[src/rtl/seg_scroll_animator.sv]
// Multi-digit active-low 7-segment driver. On each accepted load the old characters
// scroll vertically out while the new characters scroll in, in half-digit steps.
module seg_scroll_animator #(
    parameter int unsigned NUM_DIGITS  = 4,
    parameter int unsigned STEP_CYCLES = 1
) (
    input  logic                    clk,
    input  logic                    rst_n,
    input  logic                    load,
    input  logic [7*NUM_DIGITS-1:0] new_chars,
    input  logic                    dir_up,
    input  logic [NUM_DIGITS-1:0]   anim_mask,
    output logic                    ready,
    output logic                    busy,
    output logic                    done,
    output logic [7*NUM_DIGITS-1:0] disp_out
);

    localparam int unsigned W  = 7 * NUM_DIGITS;
    localparam int unsigned TW = $clog2(STEP_CYCLES + 1);
    localparam logic [TW-1:0] TIMER_LAST = TW'(STEP_CYCLES - 1);

    typedef enum logic {
        ST_IDLE,
        ST_ANIM
    } state_t;

    state_t            state_q, state_d;
    logic [1:0]        frame_q, frame_d;
    logic [TW-1:0]     timer_q, timer_d;
    logic [W-1:0]      cur_q, cur_d;
    logic [W-1:0]      disp_q, disp_d;
    logic [W-1:0]      old_q, old_d;
    logic [W-1:0]      tgt_q, tgt_d;
    logic              dir_q, dir_d;
    logic [NUM_DIGITS-1:0] mask_q, mask_d;
    logic              done_q, done_d;

    // Segment bit order per digit is {a,b,c,d,e,f,g}; a lit segment is 0.
    function automatic logic [6:0] shift_up(input logic [6:0] s, input logic [1:0] k);
        logic [6:0] r;
        case (k)
            2'd0:    r = s;
            2'd1:    r = {s[0], s[4], 3'b111, s[2], s[3]};
            2'd2:    r = {s[3], 6'b111111};
            default: r = '1;
        endcase
        return r;
    endfunction

    function automatic logic [6:0] shift_down(input logic [6:0] s, input logic [1:0] k);
        logic [6:0] r;
        case (k)
            2'd0:    r = s;
            2'd1:    r = {2'b11, s[5], s[0], s[1], 1'b1, s[6]};
            2'd2:    r = {3'b111, s[6], 3'b111};
            default: r = '1;
        endcase
        return r;
    endfunction

    function automatic logic [W-1:0] merge_frame(
        input logic [W-1:0]          old_c,
        input logic [W-1:0]          tgt_c,
        input logic                  up,
        input logic [NUM_DIGITS-1:0] mask,
        input logic [1:0]            k
    );
        logic [W-1:0] r;
        logic [6:0]   o;
        logic [6:0]   n;
        r = '1;
        for (int unsigned i = 0; i < NUM_DIGITS; i++) begin
            o = old_c[7*i +: 7];
            n = tgt_c[7*i +: 7];
            if (!mask[i])
                r[7*i +: 7] = n;
            else if (up)
                r[7*i +: 7] = shift_up(o, k) & shift_down(n, 2'd3 - k);
            else
                r[7*i +: 7] = shift_down(o, k) & shift_up(n, 2'd3 - k);
        end
        return r;
    endfunction

    always_comb begin
        state_d = state_q;
        frame_d = frame_q;
        timer_d = timer_q;
        cur_d   = cur_q;
        disp_d  = disp_q;
        old_d   = old_q;
        tgt_d   = tgt_q;
        dir_d   = dir_q;
        mask_d  = mask_q;
        done_d  = 1'b0;
        case (state_q)
            ST_IDLE: begin
                disp_d  = cur_q;
                frame_d = 2'd0;
                if (load) begin
                    old_d   = cur_q;
                    tgt_d   = new_chars;
                    dir_d   = dir_up;
                    mask_d  = anim_mask;
                    disp_d  = merge_frame(cur_q, new_chars, dir_up, anim_mask, 2'd1);
                    frame_d = 2'd1;
                    timer_d = '0;
                    state_d = ST_ANIM;
                end
            end
            ST_ANIM: begin
                if (timer_q == TIMER_LAST) begin
                    timer_d = '0;
                    if (frame_q == 2'd1) begin
                        frame_d = 2'd2;
                        disp_d  = merge_frame(old_q, tgt_q, dir_q, mask_q, 2'd2);
                    end else begin
                        // Final frame is always the target, so it is loaded directly.
                        frame_d = 2'd0;
                        disp_d  = tgt_q;
                        cur_d   = tgt_q;
                        done_d  = 1'b1;
                        state_d = ST_IDLE;
                    end
                end else begin
                    timer_d = timer_q + 1'b1;
                end
            end
            default: state_d = ST_IDLE;
        endcase
    end

    always_ff @(posedge clk) begin
        if (!rst_n) begin
            state_q <= ST_IDLE;
            frame_q <= 2'd0;
            timer_q <= '0;
            cur_q   <= '1;
            disp_q  <= '1;
            old_q   <= '1;
            tgt_q   <= '1;
            dir_q   <= 1'b0;
            mask_q  <= '0;
            done_q  <= 1'b0;
        end else begin
            state_q <= state_d;
            frame_q <= frame_d;
            timer_q <= timer_d;
            cur_q   <= cur_d;
            disp_q  <= disp_d;
            old_q   <= old_d;
            tgt_q   <= tgt_d;
            dir_q   <= dir_d;
            mask_q  <= mask_d;
            done_q  <= done_d;
        end
    end

    assign ready    = (state_q == ST_IDLE);
    assign busy     = ~ready;
    assign done     = done_q;
    assign disp_out = disp_q;

endmodule

[config.mk]
export PLATFORM = ihp-sg13g2
export DESIGN_NAME = seg_scroll_animator
export DESIGN_NICKNAME = d
export VERILOG_FILES = /design/src/rtl/seg_scroll_animator.sv
export SDC_FILE = /design/constraint.sdc
export NUM_CORES = 1
export LEC_CHECK = 0
export BUFFER_PORTS_ARGS = -buffer_cell sg13g2_buf_2
export CAP_MARGIN = 0
export CORE_MARGIN = 35
export CORE_UTILIZATION = 59
export DETAILED_ROUTE_END_ITERATION = 8
export HOLD_SLACK_MARGIN = 0.03
export PLACE_DENSITY = 0.82
export SYNTH_ARGS = -nofsm -noshare
export SYNTH_HDL_FRONTEND = slang
export SYNTH_SLANG_ARGS = --single-unit
[constraint.sdc]
create_clock -name clk -period 1.2 [get_ports clk]
set_input_delay 0.06 -clock clk [delete_from_list [all_inputs] [get_ports clk]]
set_output_delay 0.06 -clock clk [all_outputs]
set_load 0.05 [all_outputs]
* After elaboration in Yosys (flattened, before gate mapping)
Cells that the tools add are included.
** Storage, ports and cells
- Register bits after elaboration :: 122
- Input port bits :: 36
- Output and inout bits :: 31
- Word-level logic and storage cells :: 69
** Operators by class
- Add/sub/neg operators :: 1
- Eq/ne operators :: 3
- Mux-type cells :: 32
- Bitwise logic cells :: 20
- Reductions and logical operators :: 3
** Operators by type and width (number)
- 7-bit AND :: 16
- 7-bit two-way mux :: 16
- 28-bit two-way mux :: 3
- 28-bit case mux with 2 select lines :: 1
- 1-bit two-way mux :: 7
- 2-bit two-way mux :: 2
- 2-bit inequality test (second input constant) :: 2
- 1-bit inverter :: 4
- 1-bit case mux with 2 select lines :: 2
- 2-bit case mux with 2 select lines :: 1
- 3-bit AND reduction :: 1
- 3-bit OR reduction :: 1
- 2-bit by 1-bit == test with 1-bit output (second input constant) :: 1
- 2-bit AND reduction :: 1
- 1-bit adder (second input constant) :: 1

* Longest topological paths before layout
Gate-level depths: netlist of run 1.
- Depth in word-level cells :: 6
- Depth in mapped cells :: 7
- Mapped depth without buffers :: 4

* Least setup slack after synthesis of run 1
OpenSTA, ideal clock, no wires.
- Path kind :: register to register
- From :: reg state_q
- To :: reg disp_q[12], in the netlist disp_out[12]
- Library setup time :: 0.121 ns
- Data arrival time :: 0.916 ns
- Data required time :: 1.079 ns
- Path slack :: 0.162 ns
- Cell stages (with the launch flop) :: 5
- Path buffers :: 1
- Clock period less this slack :: 1.038 ns
- Cells stage by stage :: dfrbpq_1 inv_2 buf_1 nor3_1 or3_1
** Between the ends
- Longest elaborated chain between the ends :: 2
- Elaborated cells on any way between the ends :: 3
- Classes of those cells :: 1 x eq/ne; 1 x mux; 1 x bitwise
** Ends and longest elaborated chain
- from (decl) :: line 28 : state_t state_q, state_d;
- from (signal assigned) :: line 147 : state_q <= state_d;
- 1-bit inverter
- net ready :: line 13 : output logic ready,
- 28-bit case mux with 2 select lines :: line 97 : case (state_q)
- to (signal assigned) :: line 151 : disp_q <= disp_d;
- to (decl) :: line 32 : logic [W-1:0] disp_q, disp_d;
The timed path passes the listed nets, and every way through them passes these cells.
A chain may end at the register's enable or synchronous reset.

* Worst setup path after layout of run 1
- From :: reg state_q
- To :: out busy
** RTL lines
- to (decl) :: line 14 : output logic busy,
No word-level cell between the ends.

==> results of run 1 <==
## final cells by class
type                       count  area, um^2  share of cell area, %
clock buffer                  17         392                   3.18
tie                          101         733                   5.95
inverter                       3        23.6                  0.192
clock inverter                11        59.9                  0.486
timing repair buffer         177        1770                   14.3
sequential                   101        4950                   40.2
multi-input combinational    472        4390                   35.7
## power by group
part           total, mW  internal, mW  switching, mW
logic               1.05         0.428          0.617
registers           4.68          4.57          0.117
clock network       1.89          1.03          0.851
total               7.61          6.03           1.59
## what timing repair did
action                                  4_1_cts  5_1_grt
resized for setup                             1        1
hold buffers                                 32        0
endpoints found under the hold margin        39        0
endpoints found under the setup margin        1        1
## synth_stat cells, types with 10 or more instances
master and number:
nor2b_1 10, nand2b_1 24, buf_4 14, buf_8 12
a21oi_1 46, buf_1 12, mux2_1 38, nor2_1 27
nand3_1 81, dfrbpq_1 101, nor3_1 17, nand3b_1 12
or3_1 11, nand2_1 157, buf_2 16, o21ai_1 29
## worst max-delay path, cell delays in order, from the launching register on
cell	delay (ns)
dfrbpq_1	0.25
buf_2	0.15
buf_2	0.14
buf_2	0.18
## how the worst max path moves through the flow
stage / start / end / cells after the start
floorplan: state_q / disp_out[12] / 4
global placement: dir_q / disp_out[6] / 5
detailed placement: frame_q[0] / disp_out[17] / 5
CTS: state_q / busy / 3
global route: state_q / busy / 3
finish: state_q / busy / 3
## flip-flops by register name, summed over array words and instances, names as in the netlist
register  cells
dir_q         1
disp_out     28
state_q       1
cur_q        28
tgt_q        28
frame_q       2
done          1
old_q         8
mask_q        4
## cells in the final DEF, fill, tap and decap left out, types with 10 or more instances in the layout
| cell | n |
|---|---|
| nand2_1 | 157 |
| dfrbpq_1 | 101 |
| tiehi | 101 |
| nand3_1 | 81 |
| buf_2 | 79 |
| buf_1 | 62 |
| a21oi_1 | 46 |
| mux2_1 | 38 |
| dlygate4sd3_1 | 32 |
| o21ai_1 | 29 |
| nor2_1 | 27 |
| nand2b_1 | 24 |
| buf_8 | 18 |
| nor3_1 | 17 |
| inv_1 | 12 |
| nand3b_1 | 12 |
| or3_1 | 11 |
| nor2b_1 | 10 |
## layer usage
| metal | up-vias | global-route usage [%] | routed length [um] |
|---|---|---|---|
| Metal5 | - | 0 | 28 |
| Metal3 | 186 | 10.5 | 8920 |
| Metal1 | 2593 | - | - |
| Metal2 | 2336 | 18.6 | 11400 |
| Metal4 | 2 | 0.0548 | 998 |
## cell families (layout without fill, tap and decap cells)
kind of cell / after synthesis / after routing / synth area share [%]
simple gates: 350 / 350 / 29.0
flops: 101 / 101 / 49.0
compound gates: 84 / 84 / 7.71
buf+inv: 57 / 208 / 7.35
mux: 38 / 38 / 6.83
other cells: 1 / 101 / 0.0719
==> metrics list, run 1 <==
* Leakage: 335 nW
- Worst slew slack as a fraction of its limit: 89.2%
* Latest clock arrival within the worst-skew pair: 0.34 ns
* Library cell used as clock root buffer: buf_4
- CP Max Fanout: 8
* Violated checks: fanout limit
- The clock passes through at most 2 buffers.
- At the placement stage, the worst setup path has a slack of 0.138 ns.
* Cell taking the most area after synthesis: dfrbpq_1
- Port bufs: 66
- The floorplan has 33 rows.
- Post-DR vias/cell: 5.80
* Post-Synthesis Cells: 631
- The number of antenna violations at the first check in global routing is 0.
- Setup slack on the critical path of the routed design comes to 0.0776 ns.
- Once placement completed, the tool counted placed cells totaling 822.
* Total cell area at the placement stage: 11300 um^2
* Period Utilization, post-route: 93.5%
* Highest Clock Rate: 891 MHz
- Worst reg2reg path startpoint: frame_q[0]
- On the final layout, the worst clock skew is 0.0107 ns.
* Total via count in the routed design: 5117
- From bottom edge to top edge, the die measures 201 um.
- Max-cap violations in this run came to 0.
* Final Critical Period: 1.12 ns
- The min-delay analysis places its worst path in the category in2reg.
- Data arrival time of the worst path: 1.06 ns
- Entering global routing, the biggest net connects 17 pins.
* Core footprint: 16300 um^2
* Seq cells post-synth: 101
* Final non-filler cell total: 882
- Length in cells of the worst reg-to-reg path: 5
- After detailed routing, the number of remaining DRC violations is 0.
- Actual slew at the worst max-slew pin: 0.272 ns
- Among all flip-flop cells after synthesis, the most frequent one is dfrbpq_1.
* Slew Limit Fails: 0
- Sink Count: 101
- The die covers 40300 um^2.
- Data required time at the worst endpoint: 1.14 ns
- Of the cells placed in the final design, the portion with a size suffix greater than 1 is 11.7%.
* Filler Cells Inserted: 699
- The endpoint identified for the worst register-to-register timing path is disp_out[17].
- Number of top-level design ports: 67
- The setup path with the least slack is of type reg2out.
- Max-fanout violation count: 1
- Count of unique library cells instantiated by Yosys: 24
* First-pass GRT wire length: 32.9 mm
* Worst setup SP type: register
* Post-synthesis to final-layout area growth: 22.0%
- The worst hold path passes through 4 cells.
- Share of the synthesized area in the top cell type: 49.0%
- Slack of the worst reg-to-reg path: 0.11 ns
* Final setup violation count: 0
- For this run, the number of Yosys warnings is 1.
- GRT Total Usage: 7.06%
- Hold slack final: 0.0680 ns
* Final-report hold violation count: 0
* Sequential share of the synthesized area: 49.0%
- The H-tree was split into 4 levels.
- Unrepaired setup endpoints after global routing: false
- Router iterations before antenna repair: 5
* End of the worst hold path: mask_q[3]
* Initial Utilization: 62.0%
- At the end of the flow the core is filled with cells to 75.6%.
- Global routing finished with a remaining overflow of 0.
* VDD IR max: 11.3 mV
* Power, Total: 7.61 mW
* Initial DRC count: 307
- Capturing element type of the critical path: primary output
- The mapped netlist covers 10100 um^2.
- Summed over all nets, the half-perimeter wirelength after detailed placement is 16.4 mm.
* # diodes: 0
- The routed design has 21.3 mm of wire.
* Width of the die: 201 um
- Top post-synthesis cells by area: dfrbpq_1 49%, nand2_1 11%, nand3_1 7.3%, mux2_1 6.8%, a21oi_1 4.1%
* Post-Syn Area per Cell: 16.0 um^2
* Outcome: finished, violations left
* Clock tree from TritonCTS: built
- Once layout is done, the placed cells without fillers occupy 12300 um^2.
- The worst hold path begins at anim_mask[3].
- Buffers added to address setup during post-CTS repair amount to 0.
- In the final timing run, aggregate negative setup slack is 0 ns.
- Number of clock buffers inserted by TritonCTS: 17
- Clock-pin slew on the worst setup and hold paths: 0.04 ns
- Dividing total power by cell area gives a power density of 618 nW/um^2.
- RePlAce Congestion: 0.509
* Average detailed-routed wire length per instance: 24.2 um
- In the final design database the tool counted 909 nets.
- Antenna Nets Post-Route: 0
- Via count of the first global-routing pass: 4880
- Tapcell count: 0
No activity file was read; power rests on OpenSTA's default activity.
==> run 2: changes to the inputs <==
Settings changed: CELL_PAD_IN_SITES_DETAIL_PLACEMENT from default to 1, CELL_PAD_IN_SITES_GLOBAL_PLACEMENT from default to 2, CORE_ASPECT_RATIO from default to 0.9, CORE_UTILIZATION 59 to 39, PLACE_DENSITY 0.82 to default, PLACE_DENSITY_LB_ADDON from default to 0.1.
==> metrics list, run 2 (synthesized netlist as in run 1, its figures left out) <==
- The run finished, with violations left.
- Violated checks: fanout limit
- The top cell types in the final layout, fill and taps aside, are 157 x nand2_1, 101 x dfrbpq_1, 101 x tiehi.
- Via count of the first global-routing pass: 5331 (+9.2%)
* Total via count in the routed design: 4879 (-4.7%)
* Sequential Area: 4950 um^2 (unchanged)
- Number of top-level design ports: 67 (unchanged)
- Tapcell count: 0 (unchanged)
* Worst setup path class: reg2reg
* Worst clock skew: 0.0139 ns (+0.00325 ns)
- Walking the worst path, the cells encountered are buf_1 > mux2_1 > mux2_1 > o21ai_1 > o21ai_1.
* Slew Limit Fails: 0 (unchanged)
* Switching Power: 1.79 mW (+13%)
- Highest Clock Rate: 926 MHz (+3.9%)
- The final-stage net count came to 914 (+0.55%).
* Final Critical Period: 1.08 ns (-0.0425 ns)
- Largest stage delay on the critical path: 0.23 ns (-0.02 ns)
- Leakage: 763 nW (+130%)
- The layout cell share with drive strength beyond 1 came to 12.4% (+0.72 points).
- Final setup violation count: 0 (unchanged)
- The residual DRC count is 0 (unchanged).
- The final wirelength came to 24.0 mm (+13%).
- Post-DR vias/cell: 5.50 (-5.2%)
- The layout filler cell count was 1718 (+150%).
- The number of hold violations in the final report was 0 (unchanged).
* CP Max Fanout: 6 (-2)
- Post-synthesis to final-layout area growth: 25.7%
- Wire length on Metal3: 10.7 mm (+20%)
- Final core occ: 50.8% (-25 points)
- The number of buffers and inverters on the critical path is 1 (-2).
- Wire length on Metal4: 158 um (-84%)
- The total die area is 53300 um^2 (+32%).
- The area of combinational cells with multiple inputs came to 4390 um^2 (unchanged).
* Average detailed-routed wire length per instance: 27.1 um (+12%)
- The antenna diode instance count was 0 (unchanged).
- The total power of the final layout is 8.82 mW (+16%).
* Sink Count: 101 (unchanged)
- The hold path depth is 4 (unchanged).
- The number of clock buffers inserted by TritonCTS was 17 (unchanged).
- Library cell used as clock root buffer: buf_8
- Router iterations before antenna repair: 4 (-1)
- The reported max-cap violation count was 0 (unchanged).
- The period utilization came to 90.0% (-3.5 points).
- The detailed-routing wirelength on Metal2 is 13.2 mm (+16%).
- Capturing element type of the critical path: register
- RePlAce Congestion: 0.504 (-0.96%)
* Setup_tns: 0 ns (unchanged)
* HPWL after detailed placement: 19.2 mm (+17%)
* Port bufs: 66 (unchanged)
- The maximum ir drop on the vdd rail was 29.5 mV (+160%).
- The global-route wire length before repair is 36.9 mm (+12%).
* Die height: 223 um (+11%)
- R2r endpoint: disp_out[6]
* Data arrival time of the worst path: 1.26 ns (+0.20 ns)
* Antenna Nets Post-Route: 0 (unchanged)
- The headroom to the max-slew limit is 88.8% (-0.32 points).
- GRT Total Usage: 6.03% (-1.0 points)
* Latest clock arrival within the worst-skew pair: 0.31 ns (-0.03 ns)
* Initial antenna violation count: 0 (unchanged)
* Power per Cell Area: 695 nW/um^2 (+12%)
* Portion of total power attributed to sequential cells: 53.2% (-8.3 points)
* Worst min-delay path class: in2reg
- Initial DRC count: 147 (-52%)
* Clock-pin slew on the worst setup and hold paths: 0.03 ns (about the same)
* Slowest cell on the critical path: dfrbpq_1
* Fraction of power spent switching nets: 20.3% (-0.47 points)
- Post-placement cell count: 827 (+0.61%)
* Core footprint: 25000 um^2 (+53%)
- Internal power: 7.02 mW (+17%)
- The deepest level of the CTS H-tree came to 4 (unchanged).
- End of the worst hold path: mask_q[1]
- STA classifies the critical path startpoint as a register.
* Data required time at the worst endpoint: 1.38 ns (+0.24 ns)
- Max-fanout violation count: 1 (unchanged)
* Width of the die: 240 um (+19%)
* Slack of the worst reg-to-reg path: 0.12 ns (about the same)
* Initial Utilization: 40.4% (-22 points)
- Launch point of the worst hold path: anim_mask[1]
* Top Family by Delay on Critical Path: multiplexers
* Share of power burned in combinational logic: 12.0% (-1.7 points)
- Total congestion overflow after global routing: 0 (unchanged)
* Placement Rows: 39 (+18%)
* Clock tree from TritonCTS: built
* Part of the total power dissipated in the clock network: 34.8% (+10 points)
* Unrepaired setup endpoints after global routing: false
- The cell count of the worst reg-to-reg path was 5 (unchanged).
- The depth of the critical timing path with buffers and inverters included was 5 (+2).
- Most frequent standard cell in the layout excluding fill and tap cells: nand2_1
- The pin slew with the least headroom to its limit was 0.280 ns (+0.00796 ns).
- The pin count of the biggest net entering global routing came to 17 (unchanged).
- Final non-filler cell total: 887 (+0.57%)
- In this run the critical register-to-register path is launched from dir_q.
- Maximum clock path buffer count: 2 (unchanged)
run 2: changes by cell type in the layout (fill, tap and decap cells not counted), sizes merged:
cell and change:
buf +7, dlygate4sd3 -2
run 2: cell type report:
class,count,area share (%)
clock buffers,17,5.91
clock inverters,11,0.472
inverters,3,0.186
multi-input cells,472,34.6
flip-flops and latches,101,39.0
tie cells,101,5.78
repair buffers,182,14.0
run 2: what timing repair did:
item	CTS	global route
endpoints found under the setup margin	0	3
hold buffers	30	0
setup buffers	0	2
hold endpoints to repair	32	0
gates resized for setup	0	3
run 2: worst max path at each step:
stage                          start      endpoint  slack (ns)
after floorplan              state_q  disp_out[12]        0.16
after global placement    frame_q[0]  disp_out[26]        0.17
after detailed placement  frame_q[0]  disp_out[24]        0.11
after CTS                    state_q          busy        0.02
after global routing         state_q          busy        0.02
final                          dir_q   disp_out[6]        0.12
run 2: metrics by stage:
stage	hold slack (ns)	area [um^2]	setup slack [ns]
5_1_grt	0.0932	12700	0.0191
2_1_floorplan	0.187	10800	0.162
3_5_place_dp	0.268	11400	0.108
6_report	0.100	12700	0.120
3_3_place_gp	0.261	11400	0.167
4_1_cts	0.0895	12700	0.0203
run 2: worst min-delay path, delay by kind of cell:
| kind | cells | cell delay (ns) |
|---|---|---|
| simple gates | 1 | 0.05 |
| compound gates | 1 | 0.06 |
| buf+inv | 2 | 0.20 |
run 2: power by group through the flow:
stage	Sequential, mW	Clock [mW]	Combinational, mW
2_1_floorplan	4.82	0	0.596
3_3_place_gp	4.73	0	0.970
3_5_place_dp	4.73	0	0.996
4_1_cts	4.70	3.13	1.06
5_1_grt	4.72	3.26	1.17
6_report	4.70	3.07	1.06
run 2: routing by layer:
metal	global-route usage (%)	share of wire, %	vias to the layer above
Metal5	0	0	-
Metal3	10.0	45	30
Metal1	-	-	2604
Metal4	0	0.66	0
Metal2	14.6	55	2245
==> run 3: changes to the inputs <==
==> constraint.sdc (replaced) <==
create_clock -name clk -period 1.2 [get_ports clk]
set_input_delay 0.3 -clock clk [delete_from_list [all_inputs] [get_ports clk]]
set_output_delay 0.3 -clock clk [all_outputs]
set_load 0.05 [all_outputs]
==> metrics list, run 3 (synthesized netlist as in run 1, its figures left out) <==
* Outcome: finished, violations left
- The checks that failed: fanout limit.
* Post-synthesis to final-layout area growth: 21.4%
* Number of top-level design ports: 67 (unchanged)
- The wire length on Metal4 came to 272 um (+72%).
- Port bufs: 66 (unchanged)
- CP Max Fanout: 8 (+2)
- Hold slack final: 0.193 ns (+0.0933 ns)
- Worst clock skew: 0.00669 ns (-0.00725 ns)
- Fraction of power spent switching nets: 20.4% (+0.027 points)
* Data required time at the worst endpoint: 0.90 ns (-0.48 ns)
* Cell area after layout: 12200 um^2 (-3.4%)
- The slowest stage of the critical path belongs to the cell dfrbpq_2.
* Worst setup path class: reg2out
- The pin slew with the least headroom to its limit was 0.212 ns (-0.0679 ns).
* Internal power: 6.99 mW (-0.54%)
- VDD IR max: 13.8 mV (-53%)
* Total cell area at the placement stage: 11400 um^2 (+0.64%)
- TritonCTS built the clock tree.
- The Metal3 routed wirelength was 10.5 mm (-1.9%).
- Worst setup SP type: register
- Width of the die: 240 um (unchanged)
- The routability congestion estimate came to 0.500 (-0.66%).
* Post-CTS setup buffer count: 0 (unchanged)
- Tapcell count: 0 (unchanged)
- Maximum clock path buffer count: 2 (unchanged)
- The total setup violations reported at the end of the flow came to 0 (unchanged).
* HPWL after detailed placement: 18.5 mm (-3.6%)
- The library cell used most frequently in the layout, excluding fill and tap cells, is nand2_1.
* Placement Setup Slack: -0.0131 ns (-0.121 ns)
* Number of clock buffers inserted by TritonCTS: 17 (unchanged)
* Latest clock arrival within the worst-skew pair: 0.31 ns (about the same)
- The count of vias placed by the detailed router was 4753 (-2.6%).
* Library cell used as clock root buffer: buf_8
- The number of antenna violations at the first check in global routing was 0 (unchanged).
* Maximum level of the CTS H-tree: 4 (unchanged)
- Setup_tns: 0 ns (unchanged)
* Total Wirelength: 23.5 mm (-2.4%)
- Via count of the first global-routing pass: 5302 (-0.54%)
* Portion of total power attributed to sequential cells: 53.5% (+0.3 points)
* Clock-pin slew on the worst setup and hold paths: 0.03 ns (about the same)
- Router iterations before antenna repair: 4 (unchanged)
- The worst endpoint data arrival time came to 0.86 ns (-0.40 ns).
- Period Utilization, post-route: 96.6% (+6.7 points)
- Placement Rows: 39 (unchanged)
- The final-report max-slew violation count was 0 (unchanged).
* Series of cell instances along the critical path: inv_2 > buf_4
- The library cells used most frequently in the layout, excluding fill and tap cells, are 157 x nand2_1, 101 x tiehi, 100 x dfrbpq_1.
- Initial DRC count: 208 (+41%)
* GRT Total Usage: 5.96% (-0.061 points)
- Unrepaired setup endpoints after global routing: true
* Maximum number of pins on one net before global-route repair: 17 (unchanged)
* Number of nets in the layout: 879 (-3.8%)
- Worst slew slack as a fraction of its limit: 91.6% (+2.7 points)
* Core footprint: 25000 um^2 (unchanged)
- Die height: 223 um (unchanged)
* Final Critical Period: 1.16 ns (+0.0799 ns)
* Worst min-delay path class: in2reg
- The ratio of total power to cell area was 716 nW/um^2 (+3.0%).
- First-pass GRT wire length: 36.4 mm (-1.2%)
* Capturing element type of the critical path: primary output
- The net switching power of the design is 1.79 mW (-0.37%).
- The final setup slack of the worst path was 0.0402 ns (-0.0799 ns).
- Power, Total: 8.77 mW (-0.50%)
- Sink Count: 101 (unchanged)
- MaxCap Viol Count: 0 (unchanged)
* Share of power burned in combinational logic: 11.4% (-0.6 points)
- Leakage: 784 nW (+2.8%)
- Routed Metal2 length: 12.7 mm (-3.7%)
- Total congestion overflow after global routing: 0 (unchanged)
- The max-fanout violation count came to 1 (unchanged).
- The clock network fraction of total power is 35.1% (+0.3 points).
- DRC violations left: 0 (unchanged)
- Average detailed-routed wire length per instance: 27.5 um (+1.6%)
- Largest stage delay on the critical path: 0.24 ns (about the same)
* Final core occ: 49.0% (-1.8 points)
- Total Die Area: 53300 um^2 (unchanged)
- Final-report hold violation count: 0 (unchanged)
* Initial Utilization: 40.4% (unchanged)
* Final non-filler cell total: 852 (-3.9%)
* Post-DR vias/cell: 5.58 (+1.4%)
- The remaining antenna violation count after routing is 0 (unchanged).
- Proportion of layout cells with a drive suffix above 1: 13.0% (+0.63 points)
- Post-placement cell count: 825 (-0.24%)
* # diodes: 0 (unchanged)
* Highest Clock Rate: 862 MHz (-6.9%)
-- run 3: area by class of cell --
class	instances	area (um^2)
Clock buffer	17	749
Clock inverter	11	59.9
Fill cell	1754	12700
Inverter	3	23.6
Multi-Input combinational cell	472	4390
Sequential cell	101	4950
Tie cell	101	733
Timing Repair Buffer	147	1340
-- run 3: worst paths after layout --
check / cells after the start / to / startpoint / slack (ns)
worst max-delay path: 2 / ready / state_q / 0.04
worst min-delay path: 3 / tgt_q[1] / new_chars[1] / 0.19
worst min register to register: 2 / mask_q[0] / mask_q[0] / 0.30
worst max register to register: 5 / disp_out[6] / dir_q / 0.11
-- run 3: worst max-delay path, delay by kind of cell (launching register included) --
kind	cells	cell delay, ns
buffers and inverters	2	0.32
flip-flops	1	0.24
-- run 3: timing repair --
item                                    in CTS  in global routing
endpoints found under the setup margin       2                  2
endpoints found under the hold margin        0                  0
hold buffers                                 0                  0
pin swaps                                    0                  0
resized for setup                            4                  0
-- run 3: power groups by stage --
stage	combinational, mW	clock (mW)	sequential, mW
floorplan	0.596	0	4.82
global placement	0.980	0	4.73
detailed placement	1.00	0	4.73
CTS	1.01	3.14	4.70
global route	1.11	3.27	4.72
finish	0.999	3.08	4.70
-- run 3: metal layers --
| layer | up-vias | track usage (%) | share of wire [%] |
|---|---|---|---|
| Metal4 | 0 | 0.131 | 1.2 |
| Metal1 | 2539 | - | - |
| Metal2 | 2165 | 14.5 | 54 |
| Metal3 | 49 | 9.76 | 45 |
| Metal5 | - | 0 | 0 |
